### config.mk
export PLATFORM = ihp-sg13g2
export DESIGN_NAME = seq_pipe_add2_arb
export DESIGN_NICKNAME = d
export VERILOG_FILES = /design/src/rtl/seq_pipe_add2_arb.sv
export SDC_FILE = /design/constraint.sdc
export NUM_CORES = 1
export LEC_CHECK = 0
export ABC_CLOCK_PERIOD_IN_PS = 1000
export BUFFER_PORTS_ARGS = -buffer_cell sg13g2_buf_2
export CORE_MARGIN = 24
export CORE_UTILIZATION = 35
export CTS_BUF_LIST = sg13g2_buf_4 sg13g2_buf_8 sg13g2_buf_16
export DETAILED_ROUTE_END_ITERATION = 8
export GPL_TIMING_DRIVEN = 1
export MAX_ROUTING_LAYER = Metal4
export PLACE_DENSITY = 0.62
export SLEW_MARGIN = 40
export SYNTH_ARGS = -nofsm -noshare
export SYNTH_HDL_FRONTEND = slang
export SYNTH_SLANG_ARGS = --single-unit
### constraint.sdc
create_clock -name clk -period 1 [get_ports clk]
set_input_delay 0.2 -clock clk [delete_from_list [all_inputs] [get_ports clk]]
set_output_delay 0.2 -clock clk [all_outputs]
set_load 0.01 [all_outputs]
### src/rtl/seq_pipe_add2_arb.sv
// Two requesters share one 2-stage adder: stage 1 adds the low half and keeps
// the carry, stage 2 adds the high half. Round-robin grant, tagged responses.
module seq_pipe_add2_arb #(
  parameter int NBITS = 8
) (
  input  logic             clk,
  input  logic             reset,
  input  logic             req0_val,
  output logic             req0_rdy,
  input  logic [NBITS-1:0] req0_in0,
  input  logic [NBITS-1:0] req0_in1,
  input  logic             req1_val,
  output logic             req1_rdy,
  input  logic [NBITS-1:0] req1_in0,
  input  logic [NBITS-1:0] req1_in1,
  output logic             resp0_val,
  output logic [NBITS-1:0] resp0_out,
  output logic             resp1_val,
  output logic [NBITS-1:0] resp1_out,
  output logic             busy
);
  localparam int H      = NBITS / 2;
  localparam int STAGES = 2;

  typedef struct packed {
    logic         tag;
    logic         cy;
    logic [H-1:0] lo;
    logic [H-1:0] hi0;
    logic [H-1:0] hi1;
  } s1_t;

  typedef struct packed {
    logic             tag;
    logic [NBITS-1:0] sum;
  } s2_t;

  logic             prio;
  logic             xfer0, xfer1, xfer;
  logic [NBITS-1:0] op_a, op_b;
  logic [H:0]       lo_sum;
  logic [STAGES:1]  vld_pipe;
  s1_t              s1;
  s2_t              s2;

  // rdy never looks at its own port's val, so no val->rdy->val loop
  assign req0_rdy = ~prio | ~req1_val;
  assign req1_rdy =  prio | ~req0_val;
  assign xfer0    = req0_val & req0_rdy;
  assign xfer1    = req1_val & req1_rdy;
  assign xfer     = xfer0 | xfer1;

  assign op_a   = xfer1 ? req1_in0 : req0_in0;
  assign op_b   = xfer1 ? req1_in1 : req0_in1;
  assign lo_sum = {1'b0, op_a[H-1:0]} + {1'b0, op_b[H-1:0]};

  always_ff @(posedge clk or posedge reset) begin
    if (reset) begin
      prio     <= 1'b0;
      vld_pipe <= '0;
      s1       <= '0;
      s2       <= '0;
    end else begin
      // grant to 0 hands priority to 1 and vice versa; idle cycles hold it
      if (xfer) prio <= xfer0;
      vld_pipe <= {vld_pipe[1], xfer};
      if (xfer)
        s1 <= '{tag: xfer1, cy: lo_sum[H], lo: lo_sum[H-1:0],
                hi0: op_a[NBITS-1:H], hi1: op_b[NBITS-1:H]};
      if (vld_pipe[1])
        s2 <= '{tag: s1.tag, sum: {s1.hi0 + s1.hi1 + H'(s1.cy), s1.lo}};
    end
  end

  assign resp0_val = vld_pipe[2] & ~s2.tag;
  assign resp1_val = vld_pipe[2] &  s2.tag;
  assign resp0_out = resp0_val ? s2.sum : '0;
  assign resp1_out = resp1_val ? s2.sum : '0;
  assign busy      = |vld_pipe;

endmodule
==> results of run 1 <==
what timing repair did:
| item | CTS | global route |
|---|---|---|
| pin swaps | 3 | 4 |
| resized for setup | 7 | 11 |
| endpoints found under the setup margin | 14 | 20 |
| hold endpoints to repair | 0 | 0 |
| setup buffers | 2 | 6 |
critical path, delay by kind of cell (launching register included):
kind	cells	cell delay [ns]
AND/OR/NAND/NOR	2	0.21
flip-flops	1	0.20
AO/OA/AOI/OAI	1	0.18
XOR/XNOR	1	0.13
multiplexers	1	0.13
final cells by class:
cell class	count	area, sq um	area share [%]
multi-input cells	148	1670	42.8
flip-flops and latches	26	1290	33.1
repair buffers	89	813	20.9
clock buffers	5	72.6	1.87
inverters	7	38.1	0.980
clock inverters	2	10.9	0.280
routing by layer:
metal	up-vias	track usage, %
Metal1	846	-
Metal2	646	10.2
Metal3	6	7.55
Metal4	0	0
Metal5	-	-
state kept, by name (all words and copies together) (netlist names):
| name | count |
|---|---|
| s1 | 14 |
| s2 | 9 |
| vld_pipe | 2 |
| prio | 1 |
placed cells by master (no fill, tap or decap):
master,n
buf_4,8
nor2_1,10
dfrbpq_1,18
xor2_1,3
xnor2_1,17
and3_1,1
or2_1,6
a21oi_1,7
mux2_1,22
dfrbpq_2,8
buf_2,62
nor2b_2,1
nand2_2,1
nor4_2,1
buf_8,2
a221oi_1,2
a22oi_1,8
inv_1,9
nand2b_2,1
and2_1,18
nand2_1,18
buf_1,22
or3_1,3
nand3_1,17
and2_2,1
o21ai_1,11
Yosys cell counts, drive strengths merged (6+ instances only):
cell type	n	area share (%)
mux2	22	13
nor2	10	2.4
nand2	19	4.6
dfrbpq	26	42
or2	6	1.8
and2	19	5.6
a22oi	8	2.8
nand3	17	5.0
inv	7	1.2
o21ai	11	3.3
xnor2	17	8.1
buf	6	3.2
a21oi	7	2.1
through the flow:
step	power, mW	TNS, ns	instance area (sq um)
6_report	3.00	0	3890
3_5_place_dp	2.55	-0.0398	3670
5_1_grt	3.17	-0.254	3890
2_1_floorplan	2.25	0	3060
4_1_cts	2.99	-0.00269	3800
3_3_place_gp	2.54	0	3670
power by group:
part           internal, mW  total (mW)  switching [mW]
Clock                 0.191       0.410           0.219
Combinational         0.454       0.807           0.353
Sequential             1.68        1.78           0.103
Total                  2.32        3.00           0.675
final timing paths:
path,from,endpoint,cells after the start
hold reg to reg,s1[10]$_DFFE_PP0P_,s1[10]$_DFFE_PP0P_,2
setup reg to reg,s1[0]$_DFFE_PP0P_,s2[7]$_DFFE_PP0P_,5
hold / removal,req1_in1[6],s1[2]$_DFFE_PP0P_,3
setup / recovery,s1[0]$_DFFE_PP0P_,s2[7]$_DFFE_PP0P_,5
min in group asynchronous,reset,vld_pipe[2]$_DFF_PP0_,2
max in group asynchronous,reset,prio$_DFFE_PP0P_,3
cells by family after synthesis:
| group | count (synthesis) |
|---|---|
| and+or+nand+nor | 78 |
| AOI/OAI and AO/OA | 28 |
| DFF | 26 |
| muxes | 22 |
| xor gates and xnor gates | 20 |
| buffers and inverters | 13 |
==> results.md, run 1 <==
- IO Pins: 57
- Synth unique cells: 23
- Simple-Gate Fraction of Synth Area: 22.2%
- Seq/Total Area, Yosys: 41.6%
- Max Used Layer: Metal4
- Actual slew at the worst max-slew pin: 0.181 ns
- Worst slew margin: 92.8%
- Wl on Metal2: 3220 um
- Critical path, cell by cell: or2_1, a221oi_1, nor4_2, xnor2_1, mux2_1
- Setup crit end kind: flip-flop
- DR iter-0 viols: 70
- Worst EP arrival: about 1.1 ns
- Final Core Density: 46.0%
- Worst-Skew Late Latency: 0.20 ns
- IO buf count: 56
- H-tree levels: 2
- Worst-path clk slew: 0.05 ns
- CP Class: flip-flop to flip-flop
- Worst Path Max Fanout: 5
- Post-placement cell count: 262
- Routed Antenna Nets: 0
- Post-Place Worst Slack: -0.0378 ns
- Leakage: 304 nW
- Initial antenna violation count: 0
- Slew Limit Fails: 0
- Tcrit/Tclk final: 97.2%
- Hold Vio Cnt, Final: 0
- Class of the worst hold path: primary input to flip-flop
- FP Rows: 24
- Status: finished, final reports clean
- DR DRC count: 0
- DR WL Metal4: around 18 um
- CP max stage delay: 0.20 ns
- Share of layout cells above drive strength 1: 30.7%
- Tmin final: 0.972 ns
- Main combinational cell family by area after synthesis: simple AND/OR/NAND/NOR gates
- DR WL Metal3: 3100 um
- Clock Sink Count: 26
- Via Count: between 1000 and 1500
- Global-route wire length before repair: 9730 um
- DRT Wirelength: 6340 um
- Non-Filler Instances: about 280
- Syn-to-layout area delta: 27.1%
- Hold-fix buffers at CTS: 0
- Fin Hold WS: approximately 0.17 ns
- R2R setup slack: 0.03 ns
- Routability cong.: around 0.66
- Critical-path top delay cell: dfrbpq_2
- Compound-Gate Fraction of Synth Area: between 9 and 10%
- Max-fanout violation count: 0
- Via-to-Cell Ratio: 5.41
- Post-synth top flop: dfrbpq_1
- CTS tree: done
- Die width: between 100 and 150 um
- Clk_skew: 0.00436 ns
- Post-DP HPWL: between 5000 and 6000 um
- Fillers: 531
- Seq cells post-synth: 26
- Clock Tree Root: buf_4
- DRT Pass-1 Iters: 4
- Xor/xnor cell area share of the yosys netlist: a little under a tenth
- Peak supply drop: 4220 uV
- Vert. Die Dim: 141 um
- WP data required: around 1.1 ns
- Inserted Diodes: 0
- Final WS setup: 0.0285 ns
- Final setup violation count: 0
- Max-cap violations: 0
- Post-synthesis mux area share: 13.0%
- Taps Inserted: 0
- Post-synthesis cell area: 3060 sq um
- Final #Nets: 313
- Gr ovfl total: 0
- Max Root-Sink Buffers: 2
- Vias in the first global route: about 1600
- Starting Density: 36.2%
- CP Launch Type: flip-flop
- Total global routing track utilization: 6.07%
- Cells after synthesis: 187
- Yosys warns: 1
- CORE AREA: 8450 sq um
- Die ar.: between 20000 and 25000 sq um
- Largest net degree at the start of global routing: 9
- RSZ-0062 raised after global routing: true
- Syn nets: 223
- FMAX: 1.03 GHz
- Pwr dens: about 770 nW/um^2
- Drt wl/cell: between 20 and 25 um
- CTS Buf Count: 5
- Average size of a mapped cell: about 16 sq um
(Power assumes the default switching activity.)
==> inputs of run 2 (changes only) <==
--- a/config.mk
+++ b/config.mk
@@ -12,8 +12,7 @@
 export CTS_BUF_LIST = sg13g2_buf_4 sg13g2_buf_8 sg13g2_buf_16
 export DETAILED_ROUTE_END_ITERATION = 8
 export GPL_TIMING_DRIVEN = 1
-export MAX_ROUTING_LAYER = Metal4
-export PLACE_DENSITY = 0.62
+export PLACE_DENSITY_LB_ADDON = 0.15
 export SLEW_MARGIN = 40
 export SYNTH_ARGS = -nofsm -noshare
 export SYNTH_HDL_FRONTEND = slang
==> run 2 against run 1 <==
Net effect:
- clock power rose by 1%
- sequential share of layout area fell by 0.28 points
- via count rose by 3.2%
- clock-buffer cell count did not move
- sequential cell count did not move
- highest routed layer unchanged
==> results.md, run 2 (same netlist as run 1, synthesis figures left out) <==
- Top register by number of flip-flops: s1
- Max-fanout violation count: 0
- WP data required: 0.80 ns
- Post-Place Worst Slack: -0.0121 ns
- DR DRC count: 0
- Gr ovfl total: 0
- Commonest non-fill, non-tap cell in the layout: buf_2
- Clk_skew: 0.00657 ns
- FF-to-FF End: s2[7]$_DFFE_PP0P_
- CP Class: flip-flop to output pin
- Crit path from: vld_pipe[2]$_DFF_PP0_
- Final WS setup: 0.0270 ns
- Slew Limit Fails: 0
- Multi-input gate area: 1670 sq um
- DR iter-0 viols: 65
- Actual slew at the worst max-slew pin: around 0.18 ns
- Hold Startpoint: req1_in1[6]
- Global-route wire length before repair: 9610 um
- Vert. Die Dim: 141 um
- Setup crit end kind: output pin
- Worst-Skew Late Latency: around 0.20 ns
- Fin Setup TNS: 0 ns
- DRT Pass-1 Iters: 4
- Worst EP arrival: 0.77 ns
- GRT Metal2 Usage: slightly below 10%
- Starting Density: 36.2%
- Clock Sink Count: 26
- Biggest regs: s1: 14 flops, s2: 9 flops, vld_pipe: 2 flops
- Class of the worst hold path: primary input to flip-flop
- Tmin final: 0.973 ns
- Largest net degree at the start of global routing: 9
- CP max stage delay: approximately 0.20 ns
- FMAX: roughly 1 GHz
- Non-Filler Instances: 280
- Hold-fix buffers at CTS: 0
- Reg2Reg Depth: 5
- Clock Tree Root: buf_4
- Via-to-Cell Ratio: 5.52
- GR Util Metal4: 0%
- Reg2reg start: s1[0]$_DFFE_PP0P_
- Pwr dens: 764 nW/um^2
- Vias in the first global route: 1608
- Reg area: 1280 sq um
- Critical-path top delay cell: dfrbpq_2
- DRT Wirelength: 6380 um
- Tcrit/Tclk final: 97.3%
- Global-route Metal3 utilization: between 8 and 9%
- CP Capture Point: resp0_out[4]
- IO buf count: 56
- Leakage: 304 nW
- Most used cell, CP: buf_2
- Total global routing track utilization: 4.41%
- Worst-path clk slew: 0.05 ns
- Status: finished, final reports clean
- Via Count: 1546
- CTS Buf Count: 5
- Post-DP HPWL: 5180 um
- Inserted Diodes: 0
- Syn-to-layout area delta: 27.3%
- CORE AREA: 8450 sq um
- Flip-flop count of the largest register after layout: 14
- Worst slew margin: between 90 and 100%
- H-tree levels: 2
- FP Rows: 24
- Final Instance Area: 3890 sq um
- Die ar.: 20000 sq um
- Max-cap violations: 0
- CP Launch Type: flip-flop
- Routed Antenna Nets: 0
- Initial antenna violation count: 0
- RSZ-0062 raised after global routing: true
- Die width: approximately 140 um
- Final #Nets: 316
- DP Area: 3700 sq um
- Final setup violation count: 0
- Most frequent cells in the layout: buf_2 (66), buf_1 (23), dfrbpq_1 (23)
- R2R setup slack: 0.06 ns
- Post-placement cell count: 265
- Fillers: ~530
- Share of layout cells above drive strength 1: 29.3%
- Hold Vio Cnt, Final: 0
- Critical path, cell by cell: nor2b_2, buf_2, and2_1, buf_2
- Peak supply drop: 8400 uV
- CTS tree: done
- Routability cong.: 0.564
- Max Root-Sink Buffers: 2
- Taps Inserted: 0
- Drt wl/cell: 22.8 um
- IO Pins: 57
- Worst Path Max Fanout: 5
- Busiest grt layer: Metal2
## run 2: cell count changes in the layout (fill, tap and decap cells not counted), sizes merged
cell / delta
buf: +3
## run 2: cell type report
cell class	count	share of cell area, %
Timing Repair Buffer	92	21.2
Sequential cell	26	32.9
Multi-Input combinational cell	148	42.8
Inverter	7	0.979
Clock inverter	2	0.280
Clock buffer	5	1.86
## run 2: repair_timing
item                                    CTS  global route
endpoints found under the setup margin   10            20
setup buffers                             3             5
pin swaps                                 1             1
resized for setup                         6             7
## run 2: critical path: cells and delay by family, from the launching register on
| kind | cells | cell delay (ns) |
|---|---|---|
| flip-flops | 1 | 0.20 |
| AND/OR/NAND/NOR | 2 | 0.20 |
| buffers and inverters | 2 | 0.18 |
## run 2: routing by layer
metal,wire length (um),vias to the layer above
Metal1,-,850
Metal2,3080,676
Metal3,3240,20
Metal4,69,0
Metal5,0,-
## run 2: how the worst min path moves through the flow
stage | end | slack (ns) | cells past startpoint
floorplan | vld_pipe[2]$_DFF_PP0_ | 0.21 | 0
global placement | s1[9]$_DFFE_PP0P_ | 0.28 | 2
detailed placement | s1[10]$_DFFE_PP0P_ | 0.28 | 2
CTS | s1[2]$_DFFE_PP0P_ | 0.16 | 3
global route | s1[2]$_DFFE_PP0P_ | 0.16 | 3
finish | s1[2]$_DFFE_PP0P_ | 0.17 | 3
## run 2: per-stage QoR
stage,util [%],power [mW],hold WS [ns]
final,46.1,2.97,0.169
after global routing,46.1,3.15,0.165
after CTS,45.3,2.98,0.162
after detailed placement,43.8,2.55,0.283
after global placement,43.8,2.54,0.280
after floorplan,-,2.25,0.208
## run 2: power by group
part | internal [mW] | switching [mW] | total (mW)
clock | 0.191 | 0.222 | 0.414
sequential | 1.67 | 0.100 | 1.77
combinational | 0.449 | 0.340 | 0.788
total | 2.31 | 0.663 | 2.97
==> inputs of run 3 (changes only) <==
--- a/config.mk
+++ b/config.mk
@@ -5,6 +5,7 @@
 export SDC_FILE = /design/constraint.sdc
 export NUM_CORES = 1
 export LEC_CHECK = 0
+export ABC_AREA = 1
 export ABC_CLOCK_PERIOD_IN_PS = 1000
 export BUFFER_PORTS_ARGS = -buffer_cell sg13g2_buf_2
 export CORE_MARGIN = 24
==> run 3 against run 2 <==
Net effect:
- the run now ends with setup timing unresolved
- register-to-register slack worse by 0.16 ns
- global-route usage fell by 0.24 points
- area after synthesis fell by 12%
- largest power group unchanged
- die area fell by 7.7%
- fmax fell by 11%
- first-iteration DRC count fell by 48%
==> results.md, run 3 <==
- WP data required: 1.08 ns
- Flip-flop count of the largest register after layout: 14
- Initial antenna violation count: 0
- Largest net degree at the start of global routing: 9
- Peak supply drop: 4370 uV
- CP max stage delay: 0.20 ns
- Synth unique cells: 20
- Violated checks: setup timing
- Final WS setup: -0.0977 ns
- Max Root-Sink Buffers: 2
- Clock Tree Root: buf_4
- Fin Hold WS: 0.178 ns
- Syn nets: 230
- CTS Buf Count: 5
- Post-synthesis cell area: 2710 sq um
- H-tree levels: 2
- Wl on Metal2: 2570 um
- Hold Vio Cnt, Final: 0
- FMAX: around 0.91 GHz
- Via Count: around 1400
- Top register by number of flip-flops: s1
- RSZ-0062 raised after global routing: true
- DR WL Metal3: 2910 um
- Worst-Skew Late Latency: 0.19 ns
- Setup crit end kind: flip-flop
- Yosys warns: 1
- Worst slew margin: 93.6%
- DR WL Metal4: 32 um
- Final #Nets: 326
- Reg2reg start: prio$_DFFE_PP0P_
- Status: complete, but fails checks
- Commonest non-fill, non-tap cell in the layout: buf_2
- Syn-to-layout area delta: 35.3%
- Most frequent cells in the layout: buf_2 (61), inv_1 (33), buf_1 (30)
- FP Rows: 22
- Worst Hold Path Cells: 3
- Average size of a mapped cell: 14.0 sq um
- Tmin final: between 1 and 1.5 ns
- R2R setup slack: -0.1 ns
- CORE AREA: 7300 sq um
- Hold Startpoint: req1_in0[6]
- IO buf count: 56
- Critical-path top delay cell: dfrbpq_2
- Total global routing track utilization: 4.17%
- Seq/Total Area, Yosys: 47.1%
- Global-route wire length before repair: 8500 um
- IO Pins: 57
- Critical path, cell by cell: inv_4, nand2_2, nand2_2, buf_8, o21ai_1, xnor2_1, buf_1, xnor2_1, a21oi_1
- Seq cells post-synth: 26
- CP Class: flip-flop to flip-flop
- Worst Path Max Fanout: 6
- Share of Yosys cell area claimed by the top area cell type: 47.1%
- Vert. Die Dim: approximately 140 um
- Max-fanout violation count: 0
- FF-to-FF End: s1[10]$_DFFE_PP0P_
- Biggest regs: s1: 14 flops, s2: 9 flops, vld_pipe: 2 flops
- Top area cells in the synthesized netlist: dfrbpq_1 (47%), nand2_1 (8.6%), nor2_1 (7.0%)
- DRT Wirelength: between 5000 and 6000 um
- Hold EP: s1[6]$_DFFE_PP0P_
- Tcrit/Tclk final: 110%
- Leakage: 247 nW
- Routed Antenna Nets: 0
- Cells after synthesis: around 190
- Max-cap violations: 0
- WP buf/inv: 3
- Starting Density: 37.1%
- Post-DP HPWL: 4550 um
- Share of layout cells above drive strength 1: 34.8%
- Inserted Diodes: 0
- Die ar.: 18500 sq um
- Slew Limit Fails: 0
- Routability cong.: 0.552
- DRT Pass-1 Iters: 4
- Gr ovfl total: 0
- Vias in the first global route: 1474
- Pwr dens: about 770 nW/um^2
- Reg2Reg Depth: 9
- CTS tree: done
- DR DRC count: 0
- Clock Sink Count: 26
- DR iter-0 viols: 34
- Post-synth top flop: dfrbpq_1
- Drt wl/cell: 19.0 um
- Taps Inserted: 0
- Via-to-Cell Ratio: around 4.7
- Die width: about 140 um
- CP Launch Type: flip-flop
- Worst-path clk slew: 0.05 ns
- Final setup violation count: 4
- CP top delay family: buffers and inverters
- Final Core Density: about 50%
- Area leader, netlist: dfrbpq_1
- Worst EP arrival: 1.18 ns
- Actual slew at the worst max-slew pin: roughly 0.16 ns
- Class of the worst hold path: primary input to flip-flop
- Commonest cells post-synth: inv_1 (32), nand2_1 (32), dfrbpq_1 (26), nor2_1 (26), o21ai_1 (18)
- Clk_skew: 0.00405 ns
## run 3: cell types whose count changed after synthesis, sizes merged, moves of 3 or more
cell   delta
inv      +27
nand2    +21
mux2     -20
and2     -19
nor2     +16
nand3    -10
xnor2     -9
o21ai     +7
or2       -6
or3       -3
## run 3: layout make-up
class | count | area, sq um
Clock buffer | 5 | 72.6
Clock inverter | 2 | 10.9
Fill cell | 452 | 3640
Inverter | 34 | 198
Multi-Input combinational cell | 128 | 1230
Sequential cell | 26 | 1280
Timing Repair Buffer | 95 | 865
## run 3: routing by layer
layer   global-route usage (%)  share of wire [%]
Metal5                       0                  0
Metal4                       0               0.58
Metal3                    8.24                 53
Metal2                    8.41                 47
## run 3: how the worst max path moves through the flow
stage | start | end | cells after the start
final | prio$_DFFE_PP0P_ | s1[10]$_DFFE_PP0P_ | 9
after global routing | prio$_DFFE_PP0P_ | s1[10]$_DFFE_PP0P_ | 9
after CTS | prio$_DFFE_PP0P_ | s1[11]$_DFFE_PP0P_ | 11
after detailed placement | req0_val | s1[11]$_DFFE_PP0P_ | 11
after global placement | req0_val | s1[11]$_DFFE_PP0P_ | 11
after floorplan | prio$_DFFE_PP0P_ | s1[11]$_DFFE_PP0P_ | 12
## run 3: where the power goes
group          total [mW]  internal [mW]  switching (mW)
clock               0.403          0.191           0.212
combinational       0.708          0.340           0.368
sequential           1.71           1.65          0.0640
total                2.82           2.18           0.644
## run 3: timing repair
item / CTS / global route
pin swaps: 5 / 4
hold buffers: 0 / 0
setup buffers: 1 / 5
resized for setup: 8 / 16
endpoints found under the setup margin: 13 / 25
## run 3: worst register-to-register path: stages, from the launching register on
cell and delay, ns:
dfrbpq_2 0.20, inv_4 0.03, nand2_2 0.03, nand2_2 0.10, buf_8 0.10, o21ai_1 0.12
xnor2_1 0.14, buf_1 0.10, xnor2_1 0.09, a21oi_1 0.06
## run 3: cells by family after synthesis
logic type / Yosys count / synth area share [%]
xor gates and xnor gates: 12 / 6.44
buffers and inverters: 40 / 9.59
muxes: 2 / 1.34
DFF: 26 / 47.1
and+or+nand+nor: 78 / 22.9
AOI/OAI and AO/OA: 36 / 12.7
## run 3: stage by stage
step | instance area, sq um | setup TNS [ns] | std cells | power, mW | setup WS, ns
after CTS | 3570 | -0.329 | 285 | 2.81 | -0.115
after global routing | 3660 | -0.651 | 290 | 2.99 | -0.190
after floorplan | 2710 | -0.222 | 194 | 2.11 | -0.0922
after detailed placement | 3460 | -0.518 | 277 | 2.39 | -0.172
after global placement | 3460 | -0.420 | 277 | 2.38 | -0.148
final | 3660 | -0.262 | 290 | 2.82 | -0.0977
